File: src/rtl/playback_sequencer.sv
// Phrase playback sequencer: fetches NUM_CH entries per line from a synchronous
// phrase RAM into a shadow buffer and presents them atomically on each tempo tick.
module playback_sequencer #(
  parameter int unsigned NUM_CH                = 4,
  parameter int unsigned LINES                 = 16,
  parameter int unsigned ENTRY_W               = 16,
  parameter int unsigned TEMPO_W               = 9,
  parameter int unsigned ACC_WIDTH             = 48,
  parameter int unsigned TEMPO_SCALE           = 46912,
  parameter logic [ENTRY_W-1:0] SILENT_ENTRY   = 'hFF00,
  localparam int unsigned CH_W                 = (NUM_CH > 1) ? $clog2(NUM_CH) : 1,
  localparam int unsigned LINE_W               = $clog2(LINES)
) (
  input  logic                        clk,
  input  logic                        reset_active_high,
  input  logic [TEMPO_W-1:0]          tempo,
  input  logic                        loop_enable,
  input  logic                        play_enable,
  input  logic                        start,
  input  logic                        stop,
  output logic                        rd_en,
  output logic [LINE_W+CH_W-1:0]      rd_addr,
  input  logic [ENTRY_W-1:0]          rd_data,
  output logic [NUM_CH*ENTRY_W-1:0]   entry_out,
  output logic [LINE_W-1:0]           line_count,
  output logic                        line_strobe,
  output logic                        active,
  output logic                        done
);

  typedef enum logic [1:0] {S_IDLE, S_FETCH0, S_PLAY} state_t;

  state_t                      r_state;
  logic [ACC_WIDTH-1:0]        r_acc;
  logic [ENTRY_W-1:0]          r_shadow [NUM_CH];
  logic [NUM_CH*ENTRY_W-1:0]   r_entry;
  logic [LINE_W-1:0]           r_line_count;
  logic [LINE_W-1:0]           r_fetch_line;
  logic                        r_rd_en;
  logic [CH_W-1:0]             r_rd_ch;
  logic                        r_cap_vld;
  logic [CH_W-1:0]             r_cap_ch;
  logic                        r_launch;
  logic                        r_busy;
  logic                        r_pending;
  logic                        r_commit_req;
  logic                        r_line_strobe;
  logic                        r_active;
  logic                        r_done;

  logic [ACC_WIDTH-1:0]        w_inc;
  logic [ACC_WIDTH:0]          w_sum;
  logic                        w_tick;
  logic                        w_end;
  logic                        w_cap_last;
  logic                        w_commit;

  // Tempo accumulator: a tick is the carry out of acc + tempo*scale.
  assign w_inc      = ACC_WIDTH'(tempo) * ACC_WIDTH'(TEMPO_SCALE);
  assign w_sum      = {1'b0, r_acc} + {1'b0, w_inc};
  assign w_tick     = (r_state == S_PLAY) && play_enable && w_sum[ACC_WIDTH];
  assign w_end      = w_tick && (r_line_count == LINE_W'(LINES - 1)) && !loop_enable;
  assign w_cap_last = r_cap_vld && (r_cap_ch == CH_W'(NUM_CH - 1));
  // A pending or first-line commit request beats a fresh tick; a tick during a fetch waits.
  assign w_commit   = ((r_state == S_FETCH0) && r_commit_req) ||
                      ((r_state == S_PLAY) && !w_end &&
                       (r_commit_req || (w_tick && !r_busy)));

  always_ff @(posedge clk or posedge reset_active_high) begin
    if (reset_active_high) begin
      r_state       <= S_IDLE;
      r_acc         <= '0;
      for (int c = 0; c < NUM_CH; c++) r_shadow[c] <= '0;
      r_entry       <= {NUM_CH{SILENT_ENTRY}};
      r_line_count  <= '0;
      r_fetch_line  <= '0;
      r_rd_en       <= 1'b0;
      r_rd_ch       <= '0;
      r_cap_vld     <= 1'b0;
      r_cap_ch      <= '0;
      r_launch      <= 1'b0;
      r_busy        <= 1'b0;
      r_pending     <= 1'b0;
      r_commit_req  <= 1'b0;
      r_line_strobe <= 1'b0;
      r_active      <= 1'b0;
      r_done        <= 1'b0;
    end else if (stop || w_end) begin
      r_state       <= S_IDLE;
      r_acc         <= '0;
      for (int c = 0; c < NUM_CH; c++) r_shadow[c] <= '0;
      r_entry       <= {NUM_CH{SILENT_ENTRY}};
      r_line_count  <= '0;
      r_fetch_line  <= '0;
      r_rd_en       <= 1'b0;
      r_rd_ch       <= '0;
      r_cap_vld     <= 1'b0;
      r_cap_ch      <= '0;
      r_launch      <= 1'b0;
      r_busy        <= 1'b0;
      r_pending     <= 1'b0;
      r_commit_req  <= 1'b0;
      r_line_strobe <= 1'b0;
      r_active      <= 1'b0;
      r_done        <= !stop;
    end else begin
      r_line_strobe <= 1'b0;
      r_done        <= 1'b0;

      // Fetch engine: issue NUM_CH reads, capture each one cycle later.
      if (r_launch) begin
        r_launch <= 1'b0;
        r_rd_en  <= 1'b1;
        r_rd_ch  <= '0;
      end else if (r_rd_en) begin
        if (r_rd_ch == CH_W'(NUM_CH - 1)) r_rd_en <= 1'b0;
        else                              r_rd_ch <= r_rd_ch + CH_W'(1);
      end
      r_cap_vld <= r_rd_en;
      r_cap_ch  <= r_rd_ch;
      if (r_cap_vld) r_shadow[r_cap_ch] <= rd_data;
      if (w_cap_last) r_busy <= 1'b0;

      if (r_state == S_PLAY && play_enable) r_acc <= w_sum[ACC_WIDTH-1:0];

      case (r_state)
        S_IDLE: begin
          if (start) begin
            r_state      <= S_FETCH0;
            r_active     <= 1'b1;
            r_acc        <= '0;
            r_fetch_line <= '0;
            r_rd_en      <= 1'b1;
            r_rd_ch      <= '0;
            r_busy       <= 1'b1;
          end
        end
        S_FETCH0, S_PLAY: begin
          if (w_commit) begin
            for (int c = 0; c < NUM_CH; c++) r_entry[c*ENTRY_W +: ENTRY_W] <= r_shadow[c];
            r_line_count  <= r_fetch_line;
            r_fetch_line  <= r_fetch_line + LINE_W'(1);
            r_line_strobe <= 1'b1;
            r_busy        <= 1'b1;
            r_launch      <= 1'b1;
            r_commit_req  <= 1'b0;
            r_pending     <= 1'b0;
            r_state       <= S_PLAY;
          end else if (w_cap_last && (r_state == S_FETCH0 || r_pending || w_tick)) begin
            r_commit_req <= 1'b1;
            r_pending    <= 1'b0;
          end else if (w_tick && r_busy) begin
            r_pending <= 1'b1;
          end
        end
        default: r_state <= S_IDLE;
      endcase
    end
  end

  assign rd_en       = r_rd_en;
  assign rd_addr     = {r_fetch_line, r_rd_ch};
  assign entry_out   = r_entry;
  assign line_count  = r_line_count;
  assign line_strobe = r_line_strobe;
  assign active      = r_active;
  assign done        = r_done;

endmodule
File: config.mk
export PLATFORM = ihp-sg13g2
export DESIGN_NAME = playback_sequencer
export DESIGN_NICKNAME = d
export VERILOG_FILES = /design/src/rtl/playback_sequencer.sv
export SDC_FILE = /design/constraint.sdc
export NUM_CORES = 1
export LEC_CHECK = 0
export BUFFER_PORTS_ARGS = -buffer_cell sg13g2_buf_2
export CORE_MARGIN = 24
export CORE_UTILIZATION = 30
export DETAILED_ROUTE_END_ITERATION = 12
export PLACE_DENSITY = 0.46
export SYNTH_ARGS = -nofsm -noshare
export SYNTH_HDL_FRONTEND = slang
export SYNTH_SLANG_ARGS = --single-unit
File: constraint.sdc
create_clock -name clk -period 6.9 [get_ports clk]
set_clock_uncertainty 0.1 [all_clocks]
set_input_delay 0.69 -clock clk [delete_from_list [all_inputs] [get_ports clk]]
set_output_delay 0.69 -clock clk [all_outputs]
set_load 0.02 [all_outputs]
After elaboration in Yosys (flattened, before gate mapping). Cells that the tools add are included.

Register bits after elaboration: 198. Latch bits: 0. Bits in writable memories: 0. ROM bits: 0. Output and inout bits: 78. Logic and storage cells: 128. Memories kept: 0.

Add/subtract/negate cells: 3. Multiply operators: 1. Div/mod/pow operators: 0. Magnitude comparators: 2. Equal/unequal tests: 7. Shift-type cells: 0. Mux-type cells: 58. Bitwise operators: 1. Reductions and logical operators: 37.

Operators with widths (number): $mux W64 (5); $mux W48 (4); $bwmux W64 (1); $add A48 B25 Y49 (1); $demux W16 S2 (1); $mux W1 (27); $mux W4 (6); $mux W2 (10); $mul A9 B10 Y19 const B (1); $mux W16 (1); $logic_and A1 B1 Y1 (12); $reduce_and A2 Y1 (5); $reduce_bool A2 Y1 (5); $pmux W4 S2 (1); $eq A2 B2 Y1 const B (3); $ne A3 B3 Y1 const B (2); $reduce_bool A3 Y1 (2); $logic_or A1 B1 Y1 (5); $add A4 B1 Y4 const B (1); $eq A4 B4 Y1 const B (1); $logic_not A1 Y1 (4); $pmux W2 S2 (1); $reduce_bool A4 Y1 (1); $ge A3 B3 Y1 const B (1); other kinds (8) (8).

Logic depth before layout (Yosys ltp). Gate-level depths: netlist of the first run.

Depth after elaboration: 12. Depth in mapped cells: 28.

Worst setup path after synthesis of the first run. OpenSTA, ideal clock, no wires.

Path type: input -> register. Start: input tempo[1]. End: register r_line_count[1] (netlist: line_count[1]). Library setup time: 117 ps. Arrival: 3874 ps. Required time: 6683 ps. Slack: 2809 ps. Stages on the path: 25. Path through: buf_4 -> nor2b_1 -> buf_2 -> xnor2_1 -> xnor2_1 -> mux2_1 -> o21ai_1 -> and3_1 -> a21oi_1 -> o21ai_1 -> o21ai_1 -> buf_4 -> o21ai_1 -> xor2_1 -> or2_1 -> o21ai_1 -> nor3_1 -> a221oi_1 -> buf_4 -> or4_1 -> o21ai_1 -> buf_8 -> buf_16 -> mux2_1 -> and2_1.

Longest elaborated chain between the ends: 11. Elaborated cells between the ends (all ways): 16. Classes of those cells: add/sub: 1; mul: 1; mux: 1; reduce/logical: 13.

Ends and longest elaborated chain: from (decl) (RTL line 16) `input logic [TEMPO_W-1:0] tempo,`; $mul A9 B10 Y19 * (RTL line 59) `assign w_inc = ACC_WIDTH'(tempo) * ACC_WIDTH'(TEMPO_SCALE);`; $add A48 B25 Y49 * (RTL line 60) `assign w_sum = {1'b0, r_acc} + {1'b0, w_inc};`; $logic_and A1 B1 Y1 * (RTL line 61) `assign w_tick = (r_state == S_PLAY) && play_enable && w_sum[ACC_WIDTH];`; $logic_and A1 B1 Y1 (2 in a row) (RTL line 62) `assign w_end = w_tick && (r_line_count == LINE_W'(LINES - 1)) && !loop_enable;`; $logic_not A1 Y1 (RTL line 66) `((r_state == S_PLAY) && !w_end &&`; $logic_and A1 B1 Y1 (2 in a row) (RTL line 66); $logic_or A1 B1 Y1 (RTL line 65) `assign w_commit = ((r_state == S_FETCH0) && r_commit_req) ||`; $reduce_bool A2 Y1 (no line); $reduce_and A2 Y1 (no line); to (signal assigned) (RTL line 141) `r_line_count <= r_fetch_line;`; to (decl) (RTL line 37) `logic [LINE_W-1:0] r_line_count;`.

Every way passes the cells marked *; elsewhere a longest branch is shown, timed or not. A chain may end at the register's enable or synchronous reset.

Worst setup path in the final report of the first run.
Start: input tempo[5]. End: register r_entry[22] (netlist: entry_out[22]).

Longest elaborated chain between the ends: 11. Elaborated cells between the ends (all ways): 16. Classes of those cells: add/sub: 1; mul: 1; mux: 1; reduce/logical: 13.

Ends and longest elaborated chain: $mul A9 B10 Y19 * (RTL line 59); $add A48 B25 Y49 * (RTL line 60); $logic_and A1 B1 Y1 * (RTL line 61); $logic_and A1 B1 Y1 (2 in a row) (RTL line 62); $logic_not A1 Y1 (RTL line 66); $logic_and A1 B1 Y1 (2 in a row) (RTL line 66); $logic_or A1 B1 Y1 (RTL line 65); $reduce_bool A2 Y1 (no line); $reduce_and A2 Y1 (no line); to (signal assigned) (RTL line 74) `r_entry <= {NUM_CH{SILENT_ENTRY}};`; to (signal assigned) (RTL line 92) `r_entry <= {NUM_CH{SILENT_ENTRY}};`; to (decl) (RTL line 36) `logic [NUM_CH*ENTRY_W-1:0] r_entry;`.

Marks and branches as above.

==> results of run 1 <==
[synth_stat cells (all sizes together), types with 9 or more instances]
master / n / area share
and2: 74 / 0.029
or2: 19 / 0.0074
a21oi: 134 / 0.052
o21ai: 85 / 0.033
and3: 16 / 0.0087
buf: 126 / 0.058
nand4: 19 / 0.0088
nand3b: 9 / 0.0049
xnor2: 108 / 0.067
mux2: 95 / 0.074
inv: 80 / 0.019
a22oi: 25 / 0.012
dfrbpq: 192 / 0.40
nand3: 40 / 0.015
nand2: 213 / 0.066
a221oi: 32 / 0.020
nand2b: 29 / 0.011
xor2: 16 / 0.0099
nor2b: 27 / 0.011
a21o: 18 / 0.0098
nor4: 14 / 0.0065
nor3: 41 / 0.016
nor2: 183 / 0.057
[path summary, 6_finish.rpt]
path,startpoint,endpoint,depth (start not counted)
max reg2reg,r_acc[7]$_DFF_PP0_,entry_out[22]$_DFFE_PP0P_,21
min,r_pending$_DFFE_PP0P_,r_pending$_DFFE_PP0P_,2
min in group asynchronous,reset_active_high,entry_out[48]$_DFFE_PP0P_,2
min reg2reg,r_pending$_DFFE_PP0P_,r_pending$_DFFE_PP0P_,2
max in group asynchronous,reset_active_high,entry_out[15]$_DFFE_PP1P_,6
max,tempo[5],entry_out[22]$_DFFE_PP0P_,25
[flip-flops by register name, summed over array words and instances, names as in the netlist]
signal	flops
r_fetch_line	4
r_acc	42
entry_out	64
r_cap_ch	2
r_pending	1
rd_en	1
line_strobe	1
done	1
line_count	4
r_state	2
r_cap_vld	1
r_busy	1
r_commit_req	1
active	1
r_shadow	64
r_rd_ch	2
[per-stage QoR]
| stage | instances | utilization |
|---|---|---|
| 2_1_floorplan | 1602 | - |
| 3_3_place_gp | 1732 | 0.313 |
| 3_5_place_dp | 1732 | 0.313 |
| 4_1_cts | 1781 | 0.342 |
| 5_1_grt | 1781 | 0.342 |
| 6_report | 1781 | 0.342 |
[routing by layer]
layer / track usage / vias up / share of wire / wire length (µm)
Metal1: - / 5866 / - / -
Metal2: 0.145 / 5014 / 0.52 / 26000
Metal3: 0.104 / 153 / 0.47 / 23600
Metal4: 0.000238 / 0 / 0.015 / 757
Metal5: 0 / - / 0 / 0
[power by group]
| part | internal (mW) | switching, mW |
|---|---|---|
| registers | 1.52 | 0.00404 |
| logic | 0.174 | 0.287 |
| clock network | 1.03 | 0.395 |
[cell families (layout without fill, tap and decap cells)]
logic type	Yosys count	after routing	share of synthesized area
muxes	95	95	0.0736
buffers and inverters	206	385	0.0765
AOI/OAI and AO/OA	294	294	0.126
xor gates and xnor gates	124	124	0.0768
and+or+nand+nor	691	691	0.246
DFF	192	192	0.401
[worst min-delay path, cell delays in order, from the launching register on]
cell and delay [ps]:
dfrbpq_1 170, a21oi_1 40, nor3_1 30
[final cells by class]
| class | instances | area (µm²) |
|---|---|---|
| fillers | 5037 | 50700 |
| multi-input cells | 1204 | 12200 |
| inverters | 80 | 435 |
| repair buffers | 256 | 2090 |
| clock buffers | 49 | 2220 |
| flip-flops and latches | 192 | 9410 |
==> impl_results.md, run 1 <==
* Core Area at 77100 µm²
* TritonCTS buffer count at 49
* Period utilization at 0.764
* DRT Wirelength at 50.4 mm
* Crit Path Category: in -> reg
* Post-CTS sizing at 0
* CTS tree: done
* Commonest non-fill, non-tap cells in the layout: nand2_1, dfrbpq_1, nor2_1, buf_1, a21oi_1
* Layout cell share with drive strength beyond 1 at 0.0943
* Die height at 327 µm
* Place WS at 1310 ps
* Final net count at 1814
* Failing checks: fanout limit
* Setup repair bufs after CTS at 0
* Vias per std cell at 6.19
* RSZ-0062 raised after global routing: false
* CP Launch Type: input pin
* P per Cell Area at 129 nW/µm²
* Peak supply drop at 2.82 mV
* Reg clk slew, reported paths at 20 ps
* Syn. warnings at 1
* Required time of the worst setup path at 6980 ps
* Seq cells post-synth at 192
* Detail Route Antenna Nets at 0
* Reg2reg setup slack at 2760 ps
* Hpwl dp at 40.7 mm
* Most used cell, CP: buf_1
* Setup-failing EPs final at 0
* Endpoints failing hold at 0
* DP Area at 24200 µm²
* First-pass GRT wire length at 79.0 mm
* Worst-Skew Late Latency at 300 ps
* MaxCap Viol Count at 0
* Setup TNS at 0 ps
* Syn_nets at 1633
* CP arrival at 5350 ps
* Crit Path Max Fanout at 8
* Hold Worst Slack at 184 ps
* DRC violations left at 0
* Vias at 11033
* Initial Utilization at 0.304
* Tot Pwr at 3.41 mW
* Post-route cell area at 26400 µm²
* Post-synthesis sequential area ratio at 0.401
* Antenna cells at 0
* WL/cell at 28.3 µm
* Fin crit period at 5270 ps
* Crit-path leading delay family: compound AO/OA/AOI/OAI gates
* Status: finished, violations left
* WP buf/inv at 7
* GRT Resource Usage Total at 0.0615
* Max incr delay on CP at 440 ps
* Cells after synthesis at 1602
* GPL Wtd Cong at 0.506
* Area Growth Syn to Fin at 12.6%
* Die area at 107000 µm²
* Final Max Slew Viols at 0
* Initial antenna violation count at 0
* Worst path slowest cell: a21oi_1
* Top FF cell, synth: dfrbpq_1
* Worst Max-Slew Pin Slew at 688 ps
* Std-Cell Rows at 73
* Detailed Route Iter0 Violations at 560
* Vias in the first global route at 11424
* Max-fanout violation count at 1
* Critical path endpoint category: flop
* Clock sinks at 192
* DR pass1 iterations at 4
* Hold WC Path Type: reg -> reg
* Largest net degree at the start of global routing at 17
* Relative slew margins at 0.726
* H-tree depth at 5
* Grt total ovfl at 0
* Die Wd at 327 µm
* Root Driver: buf_16
* Leakage at 3290 nW
* FMAX at 190 MHz
* Number of library cell types mapped by synthesis at 34
* Most common cell after layout, fill and taps aside: nand2_1
* TAP cells at 0
* I/O Pins at 109
* Hold Buf Count CTS at 0
* PortBufs at 108
* Min setup slack post-route at 1630 ps
* Post-Syn Area at 23400 µm²
* Mean post-synth cell area at 14.6 µm²
* Clk buf depth at 3
No activity file was read; power rests on OpenSTA's default activity.
==> run 2: changes to the inputs <==
--- a/config.mk
+++ b/config.mk
@@ -9,7 +9,7 @@
 export CORE_MARGIN = 24
 export CORE_UTILIZATION = 30
 export DETAILED_ROUTE_END_ITERATION = 12
-export PLACE_DENSITY = 0.46
+export PLACE_DENSITY = 0.47
 export SYNTH_ARGS = -nofsm -noshare
 export SYNTH_HDL_FRONTEND = slang
 export SYNTH_SLANG_ARGS = --single-unit
==> constraint.sdc (replaced) <==
create_clock -name clk -period 4.8 [get_ports clk]
set_clock_uncertainty 0.1 [all_clocks]
set_input_delay 0.48 -clock clk [delete_from_list [all_inputs] [get_ports clk]]
set_output_delay 0.48 -clock clk [all_outputs]
set_load 0.02 [all_outputs]
==> run 2 against run 1 <==
Compared with the run above: the flow still finishes with violations (fanout limit); global-route usage is 0.095 points higher; critical path depth unchanged; sequential share of layout area fell by 0.68 points; critical path type unchanged; highest routed layer unchanged.
==> impl_results.md, run 2 (synthesis gave the netlist of run 1 again) <==
* Status: finished, violations left
* Failing checks: fanout limit
* Vias per std cell at 6.19
* Hold Buf Count CTS at 0
* GRT Metal2 Usage at 0.149
* Clk buf depth at 3
* Fin crit period at 4340 ps
* Std-Cell Rows at 73
* CP Depth at 25
* MaxCap Viol Count at 0
* TritonCTS buffer count at 49
* Most common cell after layout, fill and taps aside: nand2_1
* Crit-path leading delay family: simple AND/OR/NAND/NOR gates
* DRT Wirelength at 51.5 mm
* Detailed Route Iter0 Violations at 568
* TAP cells at 0
* Crit Path Category: in -> reg
* Setup-failing EPs final at 0
* Post-CTS sizing at 0
* Reg clk slew, reported paths at 20 ps
* Final net count at 1861
* Endpoints failing hold at 0
* Clock sinks at 192
* Worst Max-Slew Pin Slew at 455 ps
* Reg2reg start: r_acc[7]$_DFF_PP0_
* # fillers at 5047
* H-tree depth at 5
* Max-fanout violation count at 1
* Antenna cells at 0
* Critical path origin: tempo[3]
* First-pass GRT wire length at 80.0 mm
* DRC violations left at 0
* Area Growth Syn to Fin at 14.8%
* Routing usage on Metal3 at 0.104
* I/O Pins at 109
* Root Driver: buf_16
* Relative slew margins at 0.818
* Most used cell, CP: buf_1
* Initial Utilization at 0.304
* Core Area at 77100 µm²
* Final Max Slew Viols at 0
* Vias at 11324
* Worst-Skew Late Latency at 300 ps
* Fin util at 0.349
* Die Wd at 327 µm
* Hpwl dp at 41.4 mm
* Largest net degree at the start of global routing at 17
* Setup TNS at 0 ps
* Period utilization at 0.903
* Setup repair bufs after CTS at 0
* Required time of the worst setup path at 4870 ps
* Vias in the first global route at 11643
* P per Cell Area at 183 nW/µm²
* Leakage at 3270 nW
* CP arrival at 4400 ps
* GPL Wtd Cong at 0.508
* Gr busiest metal: Metal2
* Hold WC Path Type: reg -> reg
* WP buf/inv at 8
* Die area at 107000 µm²
* CP Launch Type: input pin
* WL/cell at 28.2 µm
* Reg2reg path depth at 23
* Peak supply drop at 9.25 mV
* Commonest non-fill, non-tap cells in the layout: nand2_1, dfrbpq_1, nor2_1, buf_1, a21oi_1
* Worst min-delay path startpoint: r_shadow[13]$_DFFE_PP0P_
* DR pass1 iterations at 5
* Layout cell share with drive strength beyond 1 at 0.101
* Max incr delay on CP at 270 ps
* Initial antenna violation count at 0
* CTS tree: done
* Worst hold path depth at 2
* Detail Route Antenna Nets at 0
* Grt total ovfl at 0
* PortBufs at 108
* Crit Path Max Fanout at 8
* RSZ-0062 raised after global routing: false
* Critical path endpoint category: flop
* Die height at 327 µm
* Worst path slowest cell: o21ai_1
* FMAX at 231 MHz
* GRT Resource Usage Total at 0.0624
* GR Layer Usage Metal4 at 0.00147
[run 2: cell count changes in the layout (fill, tap and decap cells not counted)]
cell    change
buf_2       +9
buf_1      +30
buf_8       +7
buf_16      +1
[run 2: through the flow]
step | setup WS [ps] | total power [mW] | instance area [µm²] | hold slack (ps) | std cells
finish | 464 | 4.93 | 26900 | 194 | 1828
global route | 27.5 | 5.11 | 26900 | 164 | 1828
CTS | 493 | 4.96 | 26900 | 177 | 1828
detailed placement | 200 | 2.89 | 24700 | 190 | 1779
global placement | 237 | 2.89 | 24700 | 187 | 1779
floorplan | 755 | 2.76 | 23400 | 166 | 1602
[run 2: path summary, 6_finish.rpt]
check | end | slack, ps
worst max-delay path | entry_out[63]$_DFFE_PP1P_ | 460
worst min-delay path | r_shadow[13]$_DFFE_PP0P_ | 190
worst max register to register | r_pending$_DFFE_PP0P_ | 1090
worst min register to register | r_shadow[13]$_DFFE_PP0P_ | 190
max in group asynchronous | entry_out[11]$_DFFE_PP1P_ | 3030
min in group asynchronous | entry_out[55]$_DFFE_PP0P_ | 370
[run 2: routing by layer]
layer | routed length (µm) | up-vias | part of all wire
Metal1 | - | 5973 | -
Metal3 | 23600 | 185 | 0.46
Metal2 | 26600 | 5166 | 0.52
Metal5 | 0 | - | 0
Metal4 | 1310 | 0 | 0.025
[run 2: worst reg2reg max path, delay by kind of cell (launching register included)]
kind | cells | stage delay [ps]
compound gates | 13 | 1890
buf+inv | 4 | 600
flops | 1 | 210
simple gates | 6 | 780
[run 2: power breakdown]
part	switching, mW	internal [mW]	total, mW
clock	0.571	1.48	2.05
sequential	0.00568	2.18	2.19
combinational	0.421	0.267	0.689
total	0.998	3.93	4.93
[run 2: final cells by class]
class	count	area (µm²)	share of cell area
multi-input cells	1204	12200	0.455
flip-flops and latches	192	9410	0.350
repair buffers	303	2600	0.0968
clock buffers	49	2220	0.0826
inverters	80	435	0.0162
==> run 3: changes to the inputs <==
--- a/config.mk
+++ b/config.mk
@@ -7,9 +7,9 @@
 export LEC_CHECK = 0
 export BUFFER_PORTS_ARGS = -buffer_cell sg13g2_buf_2
 export CORE_MARGIN = 24
-export CORE_UTILIZATION = 30
+export CORE_UTILIZATION = 25
 export DETAILED_ROUTE_END_ITERATION = 12
-export PLACE_DENSITY = 0.47
+export PLACE_DENSITY = 0.41
 export SYNTH_ARGS = -nofsm -noshare
 export SYNTH_HDL_FRONTEND = slang
 export SYNTH_SLANG_ARGS = --single-unit
==> run 3 against run 2 <==
Compared with the run above: the flow still finishes with violations (fanout limit); critical path depth grew 1; combinational power grew 1%; via count grew 0.25%; sequential power about the same; wire length is 5.9% higher; power grew 0.47%; sequential cell count unchanged; clock power about the same; register-to-register slack gained 180 ps; hold slack is essentially flat.
==> impl_results.md, run 3 (synthesis gave the netlist of run 1 again) <==
* Required time of the worst setup path at 4850 ps
* Metal4 WL post-DR at 814 µm
* TritonCTS buffer count at 49
* First-pass GRT wire length at 84.5 mm
* Final net count at 1867
* Crit Path Category: in -> reg
* Vias per std cell at 6.19
* Most common cell after layout, fill and taps aside: nand2_1
* Clk buf depth at 3
* FMAX at 229 MHz
* Detailed Route Iter0 Violations at 545
* Status: finished, violations left
* Setup TNS at 0 ps
* Period utilization at 0.908
* I/O Pins at 109
* Reg2reg setup slack at 1270 ps
* Std-Cell Rows at 80
* # fillers at 6306
* Endpoints failing hold at 0
* Die area at 125000 µm²
* DRT Wirelength at 54.5 mm
* Vias in the first global route at 11958
* Layout cell share with drive strength beyond 1 at 0.101
* Die Wd at 354 µm
* TAP cells at 0
* Reg clk slew, reported paths at 20 ps
* RSZ-0062 raised after global routing: false
* WL/cell at 29.7 µm
* Setup-failing EPs final at 0
* CP arrival at 4410 ps
* Metal3 wire len at 27.8 mm
* Clock sinks at 192
* Die height at 354 µm
* MaxCap Viol Count at 0
* P per Cell Area at 184 nW/µm²
* Initial Utilization at 0.253
* H-tree depth at 5
* Commonest non-fill, non-tap cells in the layout: nand2_1, dfrbpq_1, nor2_1, buf_1, a21oi_1
* CTS tree: done
* GRT Resource Usage Total at 0.0563
* Hold WC Path Type: reg -> reg
* Core Area at 92500 µm²
* Initial antenna violation count at 0
* Tot Pwr at 4.95 mW
* Worst Max-Slew Pin Slew at 408 ps
* Grt total ovfl at 0
* Antenna cells at 0
* Crit Path Max Fanout at 8
* Max-fanout violation count at 1
* Final Max Slew Viols at 0
* Critical path endpoint category: flop
* Leakage at 4210 nW
* Area Growth Syn to Fin at 14.7%
* Relative slew margins at 0.837
* Fin crit period at 4360 ps
* Failing checks: fanout limit
* Setup repair bufs after CTS at 0
* DRC violations left at 0
* Largest net degree at the start of global routing at 17
* Vias at 11352
* Hpwl dp at 44.1 mm
* Metal2 WL at 25.9 mm
* PortBufs at 108
* GPL Wtd Cong at 0.525
* DR pass1 iterations at 5
* Root Driver: buf_16
* Peak supply drop at 2.83 mV
* CP Launch Type: input pin
* Detail Route Antenna Nets at 0
* Worst-Skew Late Latency at 290 ps
==> run 3: worst paths after layout <==
path | from | end | cells past startpoint
max in group asynchronous | reset_active_high | r_shadow[13]$_DFFE_PP0P_ | 7
min | r_shadow[1]$_DFFE_PP0P_ | r_shadow[1]$_DFFE_PP0P_ | 2
min reg2reg | r_shadow[1]$_DFFE_PP0P_ | r_shadow[1]$_DFFE_PP0P_ | 2
min in group asynchronous | reset_active_high | entry_out[37]$_DFFE_PP0P_ | 2
max reg2reg | r_acc[7]$_DFF_PP0_ | r_fetch_line[2]$_DFFE_PP0P_ | 23
max | tempo[5] | r_fetch_line[2]$_DFFE_PP0P_ | 26
==> run 3: per-layer routing <==
metal,part of all wire,global-route usage
Metal2,0.48,0.123
Metal4,0.015,0
Metal3,0.51,0.104
Metal5,0.00011,0
==> run 3: what timing repair did <==
action | CTS | global route
endpoints found under the setup margin | 0 | 1
hold buffers | 0 | 0
gates resized for setup | 0 | 1
==> run 3: area by class of cell <==
cell class	instances	area, µm²	area share
inverter	80	435	0.0162
sequential	192	9410	0.350
multi-input combinational	1204	12200	0.455
timing repair buffer	309	2570	0.0957
clock buffer	49	2220	0.0827
==> run 3: stage by stage <==
stage / hold slack, ps / utilization / cells / worst slack [ps] / area [µm²]
after CTS: 187 / 0.291 / 1834 / 437 / 26900
final: 195 / 0.291 / 1834 / 442 / 26900
after global placement: 189 / 0.267 / 1785 / 169 / 24600
after floorplan: 166 / - / 1602 / 755 / 23400
after detailed placement: 194 / 0.267 / 1785 / 141 / 24600
after global routing: 208 / 0.291 / 1834 / 56.9 / 26900
==> run 3: report_power, final <==
group	total (mW)	switching, mW	internal, mW
combinational	0.696	0.427	0.269
sequential	2.19	0.00586	2.18
clock	2.07	0.585	1.48
==> run 3: critical path, cell delays in order <==
cell and delay [ps]:
buf_2 100, buf_1 180, inv_1 190, buf_1 150
nand2_1 120, mux2_1 160, nand3_1 210, mux2_1 190
nor3_1 230, o21ai_1 130, a221oi_1 240, a221oi_1 180
or4_1 190, nand3_1 90, and2_1 130, nand2b_1 70
nand4_1 170, a221oi_1 260, buf_1 140, buf_1 170
nor3_2 80, a21oi_1 90, buf_4 120, buf_1 160
nand3_1 100, o21ai_1 90
